**config.mk**
```make
export PLATFORM = ihp-sg13g2
export DESIGN_NAME = mssd_frame_scheduler
export DESIGN_NICKNAME = d
export VERILOG_FILES = /design/src/rtl/mssd_frame_scheduler.sv
export SDC_FILE = /design/constraint.sdc
export NUM_CORES = 1
export LEC_CHECK = 0
export BUFFER_PORTS_ARGS = -buffer_cell sg13g2_buf_2
export CAP_MARGIN = 20
export CELL_PAD_IN_SITES_DETAIL_PLACEMENT = 1
export CELL_PAD_IN_SITES_GLOBAL_PLACEMENT = 2
export CORE_MARGIN = 35
export CORE_UTILIZATION = 35
export DETAILED_ROUTE_END_ITERATION = 7
export GPL_TIMING_DRIVEN = 0
export PLACE_DENSITY_LB_ADDON = 0.1
export SYNTH_ARGS = -nofsm -noshare
export SYNTH_HDL_FRONTEND = slang
export SYNTH_SLANG_ARGS = --single-unit
```
**constraint.sdc**
```tcl
create_clock -name clk -period 1.8 [get_ports clk]
set_input_delay 0.36 -clock clk [delete_from_list [all_inputs] [get_ports clk]]
set_output_delay 0.36 -clock clk [all_outputs]
set_load 0.01 [all_outputs]
```
**src/rtl/mssd_frame_scheduler.sv**
```systemverilog
// Round-robin scheduler that shares one MSSD serial line between four requesters,
// serializing a latched frame (start, id, count, data) followed by a forced idle gap.
module mssd_frame_scheduler #(
   parameter int IDLE_GAP = 2
) (
   input  logic        clk,
   input  logic        rst,
   input  logic [3:0]  req,
   input  logic [15:0] len,
   input  logic [63:0] data,
   output logic        serOut,
   output logic        busy,
   output logic [3:0]  grant,
   output logic [3:0]  done
);

   localparam int GW = (IDLE_GAP > 1) ? $clog2(IDLE_GAP) : 1;

   typedef enum logic [2:0] {IDLE, START, ID, CNT, DATA, GAP} state_t;

   state_t          state, stateNext;
   logic [3:0]      cnt, cntNext;
   logic [GW-1:0]   gapCnt, gapCntNext;
   logic [1:0]      idReg, idNext;
   logic [3:0]      lenReg, lenNext;
   logic [15:0]     dataReg, dataNext;
   logic [1:0]      rrPtr, rrNext;
   logic            serNext, busyNext;
   logic [3:0]      grantNext, doneNext;
   logic            found, launch;
   logic [1:0]      winner;

   // Round-robin search starting at rrPtr; rrPtr always names the port after the last winner.
   always_comb begin
      found  = 1'b0;
      winner = rrPtr;
      for (int k = 0; k < 4; k++) begin
         if (!found && req[rrPtr + 2'(k)]) begin
            found  = 1'b1;
            winner = rrPtr + 2'(k);
         end
      end
   end

   always_comb begin
      stateNext  = state;
      cntNext    = cnt;
      gapCntNext = gapCnt;
      idNext     = idReg;
      lenNext    = lenReg;
      dataNext   = dataReg;
      rrNext     = rrPtr;
      serNext    = serOut;
      busyNext   = busy;
      grantNext  = grant;
      doneNext   = 4'b0000;
      launch     = 1'b0;
      // cnt holds the index of the bit currently on the line in ID/CNT/DATA.
      case (state)
         IDLE: begin
            serNext   = 1'b1;
            busyNext  = 1'b0;
            grantNext = 4'b0000;
            launch    = found;
         end
         START: begin
            stateNext = ID;
            serNext   = idReg[1];
            cntNext   = 4'd1;
         end
         ID: begin
            if (cnt == 4'd1) begin
               serNext = idReg[0];
               cntNext = 4'd0;
            end else begin
               stateNext = CNT;
               serNext   = lenReg[3];
               cntNext   = 4'd3;
            end
         end
         CNT: begin
            if (cnt != 4'd0) begin
               serNext = lenReg[cnt - 4'd1];
               cntNext = cnt - 4'd1;
            end else begin
               stateNext = DATA;
               serNext   = dataReg[0];
               cntNext   = 4'd0;
            end
         end
         DATA: begin
            if (cnt != lenReg) begin
               serNext = dataReg[cnt + 4'd1];
               cntNext = cnt + 4'd1;
            end else begin
               stateNext  = GAP;
               serNext    = 1'b1;
               grantNext  = 4'b0000;
               doneNext   = 4'b0001 << idReg;
               gapCntNext = GW'(IDLE_GAP - 1);
            end
         end
         GAP: begin
            serNext = 1'b1;
            if (gapCnt != '0) begin
               gapCntNext = gapCnt - 1'b1;
            end else begin
               // Last gap cycle: a pending request starts the next frame without an extra idle cycle.
               stateNext = IDLE;
               busyNext  = 1'b0;
               launch    = found;
            end
         end
         default: begin
            stateNext = IDLE;
            serNext   = 1'b1;
            busyNext  = 1'b0;
            grantNext = 4'b0000;
         end
      endcase
      if (launch) begin
         stateNext = START;
         serNext   = 1'b0;
         busyNext  = 1'b1;
         grantNext = 4'b0001 << winner;
         idNext    = winner;
         lenNext   = len[{winner, 2'b00} +: 4];
         dataNext  = data[{winner, 4'b0000} +: 16];
         rrNext    = winner + 2'd1;
      end
   end

   always_ff @(posedge clk or posedge rst) begin
      if (rst) begin
         state   <= IDLE;
         cnt     <= 4'd0;
         gapCnt  <= '0;
         idReg   <= 2'd0;
         lenReg  <= 4'd0;
         dataReg <= 16'd0;
         rrPtr   <= 2'd0;
         serOut  <= 1'b1;
         busy    <= 1'b0;
         grant   <= 4'b0000;
         done    <= 4'b0000;
      end else begin
         state   <= stateNext;
         cnt     <= cntNext;
         gapCnt  <= gapCntNext;
         idReg   <= idNext;
         lenReg  <= lenNext;
         dataReg <= dataNext;
         rrPtr   <= rrNext;
         serOut  <= serNext;
         busy    <= busyNext;
         grant   <= grantNext;
         done    <= doneNext;
      end
   end

endmodule

```
==> results.toml, run 1 <==
[outcome]
status = "completed"

[synth]
syn_nets = 448
synth_cell_type_count = 32
synth-main-ff-cell = "dfrbpq_1"
synth_seq_cells = 42
ys_seq_area_share_pct = 35.9
synth_top_area_share_pct = 35.9
avgSynthCellArea_um2 = 15.8
yosys-top-cells-area = "dfrbpq_1, mux4_1, a221oi_1"
netlist_instances = 362
ys_warn_count = 1
synth_top_area_cell = "dfrbpq_1"
syn_area_um2 = 5730

[final_layout]
layout_common_cells = "buf_2, buf_1, dfrbpq_1"
areaGrowthSynthToFinish_pct = 22.9
final_cells = 505
nNetsFinal = 587
post-route-util_pct = 44.2
drive_above_1_share_pct = 27.1
antennaDiodeCount = 0
n_fill_cell = 1158
final_common_cell = "buf_2"

[worst_setup_path]
crit_slowest_cell = "mux4_1"
cp.arrival_ns = 1.85
crit_fanout = 8
path_cells = "buf_2, buf_8, buf_1, nand2_1, a21oi_2, buf_2, nand3_1, buf_8, buf_16, buf_4, mux4_1, mux2_1"
crit_required_ns = 1.92
critPathMaxStageDelay_ns = 0.22
critical_path.endpoint_type = "register"
cp_num_buf_inv = 7
crit_type = "input port to register"
path_delay_family = "buffers and inverters"
start_kind = "input port"

[clocking]
cts_root_buffer = "buf_4"
clkSinkCount = 42
cts_tree = "built"
cts_buffers = 9
clk_pin_slew_ns = 0.05
h-tree-depth = 3
clock_path_buffers = 2
clk_latency_ns = 0.24

[floorplanning]
die_h_um = 198
start_util_pct = 36.0
die_area_um2 = 39200
die_w_um = 198
ioPinCount = 96
core_um2 = 15900
tap_cells = 0
rows = 33

[global_routing]
metal2_usage_pct = 14.0
grt.total_usage_pct = 5.81
busiest_layer = "Metal2"
grt_pass1_wl_um = 25500
antenna_found_initial = 0
grt_max_degree = 9
use_metal4_pct = 0
grt_pass1_vias = 3464
use_metal3_pct = 9.63
grt_overflow = 0

[power_and_ir_drop]
p_comb_share_pct = 49.7
p_sw_w = 0.00158
p_clk_share_pct = 9.0
p_leak_nw = 545
peakVddDrop_mv = 4.39
p_int_w = 0.00321
p_sw_share_pct = 32.9
seqPwrFrac_pct = 41.2
cellPowerDensity_nw_per_um2 = 680

[timing]
skew_ns = 0.0146
hold_viol = 0
rsz0062_at_grt = "false"
setup_viol = 0
period_share_pct = 96.0
slew_viol_final = 0
fin_crit_ns = 1.73
finalWorstSetupSlack_ns = 0.0713
fmax_mhz = 578
tns_ns = 0
worst_slew_pin_slew_ns = 0.267
relSlewSlack_pct = 89.4
drv_fanout = 0

[detailed_routing]
post_drt_wl_per_cell_um = 33.6
drt_wl_total_um = 17000
drt.antenna.violating_nets = 0
vias = 3097
dr.pass1.iters = 4
drc = 0
viasPerCell = 6.13
drt_iter0_markers = 168

[placement]
dp.final_hpwl_um = 14200
pre_cts_ws_ns = -0.377
gp_congestion = 0.551
post-place-cells = 489
port_buffers = 92

[min_path]
hold_class = "register to register"

[flow_run]
maxCapViolCount = 0
## worst reg2reg max path, stage by stage (launching register included)
cell	delay [ns]
dfrbpq_1	0.20
buf_8	0.08
buf_2	0.12
nor2_2	0.07
o21ai_1	0.11
buf_2	0.12
buf_4	0.12
nand3_1	0.15
buf_8	0.13
buf_16	0.07
buf_4	0.11
mux4_1	0.22
mux2_1	0.09
## metal layers
metal	up-vias	wire [um]
Metal2	1414	8890
Metal5	-	57
Metal1	1649	-
Metal4	5	187
Metal3	29	7860
## final timing paths
check	from	to	slack, ns	cells past startpoint
min reg2reg	idReg[1]	done[1]	0.30	1
min in group asynchronous	rst	lenReg[2]	0.37	2
max reg2reg	rrPtr[0]	dataReg[14]	0.11	12
min	idReg[1]	done[1]	0.30	1
max in group asynchronous	rst	dataReg[13]	0.59	5
max	req[3]	dataReg[14]	0.07	12
## Yosys cell counts (10+ instances only)
cell       n
a22oi_1   18
mux4_1    13
nor2_1    17
nor2b_1   10
a21o_1    17
inv_1     24
o21ai_1   20
nand4_1   11
nand2_1   23
buf_1     16
dfrbpq_1  42
a221oi_1  23
a21oi_1   31
mux2_1    14
and2_1    17
## power by group through the flow
| stage | logic, W | registers, W | clock network (W) |
|---|---|---|---|
| final | 0.00238 | 0.00197 | 0.000432 |
| after global placement | 0.00221 | 0.00199 | 0 |
| after CTS | 0.00238 | 0.00198 | 0.000449 |
| after detailed placement | 0.00236 | 0.00199 | 0 |
| after global routing | 0.00263 | 0.00200 | 0.000488 |
| after floorplan | 0.00170 | 0.00195 | 0 |
## repair_timing
| item | CTS | global route |
|---|---|---|
| gates resized for setup | 5 | 7 |
| setup endpoints to repair | 9 | 10 |
| setup buffers | 0 | 1 |
| hold endpoints to repair | 0 | 0 |
| hold buffers | 0 | 0 |
| pin swaps | 0 | 1 |
## cell type report
class | instances | area [um2] | area share (%)
Sequential cell | 42 | 2060 | 29.2
Timing Repair Buffer | 128 | 1130 | 16.0
Clock buffer | 9 | 131 | 1.86
Multi-Input combinational cell | 259 | 3100 | 44.1
Inverter | 24 | 131 | 1.86
Buffer | 37 | 457 | 6.50
Clock inverter | 6 | 32.7 | 0.464
## logic make-up after synthesis
family / after synthesis / synth area share [%]
flops: 42 / 35.9
simple gates: 118 / 18.5
buf+inv: 61 / 10.1
compound gates: 110 / 21.3
xor+xnor: 4 / 1.01
mux: 27 / 13.1
## stage by stage
stage	hold WS, ns	area [um2]	power (W)
floorplan	0.256	5730	0.00365
global placement	0.284	6560	0.00420
detailed placement	0.293	6810	0.00435
CTS	0.313	6990	0.00480
global route	0.328	7040	0.00512
finish	0.304	7040	0.00478
## sequential cells by signal (all words and copies together), names as in the netlist
signal   cells
idReg        2
cnt          4
state        3
grant        4
serOut       1
gapCnt       1
done         4
busy         1
rrPtr        2
lenReg       4
dataReg     16
Power figures use the tool's default switching activity.
==> run 2, diff against run 1 <==
==> constraint.sdc (replaced) <==
create_clock -name clk -period 1.8 [get_ports clk]
set_input_delay 0.45 -clock clk [delete_from_list [all_inputs] [get_ports clk]]
set_output_delay 0.45 -clock clk [all_outputs]
set_load 0.01 [all_outputs]
==> run 2 against run 1 <==
Against the previous run:
- die area did not move
- total power barely moved
- routed wire length barely moved
- worst hold slack did not move
- sequential power barely moved
- highest routed layer unchanged
==> results.toml, run 2 (synthesis results as in run 1) <==
[outcome]
status = "completed"

[min_path]
hold_class = "register to register"

[worst_setup_path]
cp_num_buf_inv = 7
crit_fanout = 8
rrSetupSlack_ns = 0.11
crit_slowest_cell = "mux4_1"
cpMostUsedCell = "buf_2"
crit_type = "input port to register"
cp.arrival_ns = 1.87
crit_required_ns = 1.92
path_cells = "buf_2, buf_8, buf_2, nand2_1, a21oi_2, buf_2, nand3_1, buf_8, buf_16, buf_4, mux4_1, mux2_1"
start_kind = "input port"
critical_path.endpoint_type = "register"
path_delay_family = "buffers and inverters"
critPathMaxStageDelay_ns = 0.22

[detailed_routing]
drt_iter0_markers = 168
top_layer_used = "Metal5"
drt_wl_total_um = 17000
viasPerCell = 6.13
drc = 0
wl_metal4_um = 187
route.metal3.wl_um = 7860
vias = 3096
wl_metal2_um = 8890
drt.antenna.violating_nets = 0
dr.pass1.iters = 4
post_drt_wl_per_cell_um = 33.7

[global_routing]
grt_pass1_wl_um = 25500
grt_max_degree = 9
grt_pass1_vias = 3464
grt_overflow = 0
antenna_found_initial = 0
grt.total_usage_pct = 5.81

[final_layout]
largest_reg_flops = 16
layout_common_cells = "buf_2, buf_1, dfrbpq_1"
antennaDiodeCount = 0
top_register = "dataReg"
nNetsFinal = 587
drive_above_1_share_pct = 27.3
final_cells = 505
areaGrowthSynthToFinish_pct = 22.9
final_common_cell = "buf_2"

[timing]
drv_fanout = 0
worst_slew_pin_slew_ns = 0.267
holdWs_ns = 0.304
fmax_mhz = 572
fin_crit_ns = 1.75
slew_viol_final = 0
setup_viol = 0
hold_viol = 0
rsz0062_at_grt = "false"
period_share_pct = 97.2
skew_ns = 0.0146
relSlewSlack_pct = 89.4

[floorplanning]
die_w_um = 198
die_area_um2 = 39200
start_util_pct = 36.0
tap_cells = 0
core_um2 = 15900
ioPinCount = 96
die_h_um = 198
rows = 33

[clocking]
h-tree-depth = 3
clkSinkCount = 42
clk_pin_slew_ns = 0.05
clk_latency_ns = 0.24
cts_buffers = 9
cts_root_buffer = "buf_4"
clock_path_buffers = 2
cts_hold_buffers = 0
cts_tree = "built"

[power_and_ir_drop]
peakVddDrop_mv = 4.39
cellPowerDensity_nw_per_um2 = 680
p_leak_nw = 545

[placement]
dp.final_hpwl_um = 14200
post-place-cells = 489
gp_congestion = 0.551
port_buffers = 92

[flow_run]
maxCapViolCount = 0
## run 2: cell count changes in the layout (fill, tap and decap cells not counted)
cell   before  now
buf_1      44   43
buf_2     106  107
## run 2: area by class of cell
| class | count | area, um2 |
|---|---|---|
| Buffer | 37 | 457 |
| Inverter | 24 | 131 |
| Timing Repair Buffer | 128 | 1130 |
| Sequential cell | 42 | 2060 |
| Fill cell | 1157 | 8890 |
| Clock inverter | 6 | 32.7 |
| Clock buffer | 9 | 131 |
| Multi-Input combinational cell | 259 | 3100 |
## run 2: worst register-to-register path, stage by stage (launching register included)
cell and delay, ns:
dfrbpq_1 0.20, buf_8 0.08, buf_2 0.12, nor2_2 0.07, o21ai_1 0.11, buf_2 0.12
buf_4 0.12, nand3_1 0.15, buf_8 0.13, buf_16 0.07, buf_4 0.11, mux4_1 0.22
mux2_1 0.09
## run 2: where the power goes
group | switching [W] | internal (W)
Sequential | 0.000157 | 0.00182
Combinational | 0.00118 | 0.00120
Clock | 0.000237 | 0.000194
## run 2: metal layers
| metal | global-route usage [%] | vias up |
|---|---|---|
| Metal1 | - | 1649 |
| Metal2 | 14.0 | 1413 |
| Metal3 | 9.63 | 29 |
| Metal4 | 0 | 5 |
| Metal5 | 0 | - |
## run 2: metrics by stage
stage               worst slack (ns)  setup TNS (ns)  power (W)  instance area (um2)  util [%]
global route                 0.00307               0    0.00512                 7040      44.2
finish                        0.0512               0    0.00478                 7040      44.2
detailed placement            -0.467           -6.55    0.00435                 6810      42.8
global placement              0.0461               0    0.00420                 6560      41.2
CTS                          0.00873               0    0.00480                 6990      43.9
floorplan                      0.271               0    0.00365                 5730         -
## run 2: final timing paths
path / start / to / cells past startpoint
max in group asynchronous: rst / dataReg[13] / 5
min in group asynchronous: rst / lenReg[2] / 2
worst min-delay path: idReg[1] / done[1] / 1
worst max-delay path: req[3] / dataReg[14] / 12
worst max register to register: rrPtr[0] / dataReg[14] / 12
worst min register to register: idReg[1] / done[1] / 1
## run 2: timing repair
action | 4_1_cts | 5_1_grt
cloned | 0 | 0
setup buffers | 0 | 1
gates resized for setup | 6 | 7
endpoints found under the setup margin | 12 | 13
pin swaps | 0 | 1
==> run 3, diff against run 2 <==
--- a/config.mk
+++ b/config.mk
@@ -11,6 +11,7 @@
 export CELL_PAD_IN_SITES_GLOBAL_PLACEMENT = 2
 export CORE_MARGIN = 35
 export CORE_UTILIZATION = 35
+export CTS_BUF_LIST = sg13g2_buf_16
 export DETAILED_ROUTE_END_ITERATION = 7
 export GPL_TIMING_DRIVEN = 0
 export PLACE_DENSITY_LB_ADDON = 0.1
==> run 3 against run 2 <==
Against the previous run:
- final cell count did not move
- routed wire length grew 0.41%
- clock skew shrank 0.011 ns
- critical path depth stayed put
- critical endpoint unchanged
==> results.toml, run 3 (synthesis results as in run 1) <==
[outcome]
status = "completed"

[timing]
slew_viol_final = 0
fin_crit_ns = 1.74
skew_ns = 0.00343
worst_slew_pin_slew_ns = 0.267
fmax_mhz = 575
period_share_pct = 96.5
hold_viol = 0
setup_viol = 0
finalWorstSetupSlack_ns = 0.0624
rsz0062_at_grt = "false"
relSlewSlack_pct = 89.4
drv_fanout = 0

[worst_setup_path]
crit_fanout = 8
start_kind = "input port"
crit_type = "input port to register"
path_cells = "buf_2, buf_8, buf_2, nand2_2, a21oi_2, buf_8, nand3_1, buf_8, buf_16, buf_4, mux4_1, mux2_1"
crit_required_ns = 1.85
cpMostUsedCell = "buf_8"
cp_num_buf_inv = 7
cp.arrival_ns = 1.78
critPathMaxStageDelay_ns = 0.22
critical_path.endpoint_type = "register"
path_delay_family = "buffers and inverters"
crit_slowest_cell = "mux4_1"

[detailed_routing]
drt_wl_total_um = 17100
post_drt_wl_per_cell_um = 33.8
dr.pass1.iters = 4
route.metal3.wl_um = 7950
drt_iter0_markers = 178
drc = 0
vias = 3122
wl_metal4_um = 83
viasPerCell = 6.18
wl_metal2_um = 9010
drt.antenna.violating_nets = 0
top_layer_used = "Metal5"

[floorplanning]
die_h_um = 198
start_util_pct = 36.0
rows = 33
tap_cells = 0
core_um2 = 15900
die_area_um2 = 39200
ioPinCount = 96
die_w_um = 198

[placement]
place_area_um2 = 6810
pre_cts_ws_ns = -0.467
port_buffers = 92
post-place-cells = 489
gp_congestion = 0.551
dp.final_hpwl_um = 14200

[clocking]
clk_pin_slew_ns = 0.02
h-tree-depth = 3
cts_root_buffer = "buf_16"
clkSinkCount = 42
cts_buffers = 9
clk_latency_ns = 0.16
clock_path_buffers = 2
cts_hold_buffers = 0
cts_tree = "built"

[final_layout]
stdcell_area_um2 = 7330
final_cells = 505
antennaDiodeCount = 0
largest_reg_flops = 16
post-route-util_pct = 46.0
drive_above_1_share_pct = 27.9
layout_common_cells = "buf_2, buf_1, dfrbpq_1"
final_common_cell = "buf_2"
top_register = "dataReg"
n_fill_cell = 1133
areaGrowthSynthToFinish_pct = 28.0
nNetsFinal = 587

[global_routing]
grt_pass1_vias = 3487
antenna_found_initial = 0
grt_max_degree = 9
grt_overflow = 0
grt.total_usage_pct = 5.85
grt_pass1_wl_um = 25700

[flow_run]
maxCapViolCount = 0

[power_and_ir_drop]
total_power_w = 0.00543
cellPowerDensity_nw_per_um2 = 741
p_leak_nw = 537
peakVddDrop_mv = 6.56

[min_path]
hold_class = "register to register"
run 3: cell count changes in the layout (fill, tap and decap cells not counted):
cell,change
buf_8,+1
nand2_1,-1
nor2b_2,+1
buf_4,-11
a21o_2,+1
nor2b_1,-1
buf_2,+1
nand2_2,+1
buf_16,+9
a21o_1,-1
run 3: through the flow:
step	hold WS [ns]	setup TNS, ns
final	0.295	0
after global routing	0.317	0
after CTS	0.301	0
after detailed placement	0.293	-6.55
after global placement	0.284	0
after floorplan	0.256	0
run 3: repair_timing:
| action | 4_1_cts | 5_1_grt |
|---|---|---|
| pin swaps | 1 | 1 |
| setup endpoints to repair | 18 | 13 |
| setup buffers | 2 | 0 |
| resized for setup | 11 | 5 |
run 3: worst paths after layout:
path                            startpoint          end  slack [ns]  cells past startpoint
max in group asynchronous              rst  dataReg[13]        0.42                      5
worst max-delay path                req[3]  dataReg[14]        0.06                     12
worst max register to register    rrPtr[0]  dataReg[14]        0.09                     12
worst min register to register    idReg[1]      done[1]        0.30                      1
min in group asynchronous              rst    lenReg[2]        0.53                      2
worst min-delay path              idReg[1]      done[1]        0.30                      1
run 3: routing by layer:
layer	vias up	global-route usage (%)
Metal1	1647	-
Metal2	1446	14.2
Metal3	25	9.65
Metal4	4	0
Metal5	-	0
run 3: area by class of cell:
class,count,area [um2],share of cell area (%)
Multi-Input combinational cell,259,3110,42.4
Sequential cell,42,2060,28.1
Timing Repair Buffer,129,1140,15.5
Buffer,36,450,6.14
Clock buffer,9,408,5.57
Inverter,24,131,1.78
Clock inverter,6,32.7,0.446
run 3: worst register-to-register path: stages (launching register included):
cell and delay (ns):
dfrbpq_1 0.18, buf_8 0.07, buf_2 0.12, nor2_2 0.07, o21ai_1 0.11, buf_2 0.12, buf_2 0.13, nand3_1 0.17
buf_8 0.13, buf_16 0.07, buf_4 0.11, mux4_1 0.22, mux2_1 0.09
run 3: power by group:
part / switching [W] / internal, W
sequential: 0.000156 / 0.00182
combinational: 0.00119 / 0.00120
clock: 0.000325 / 0.000736
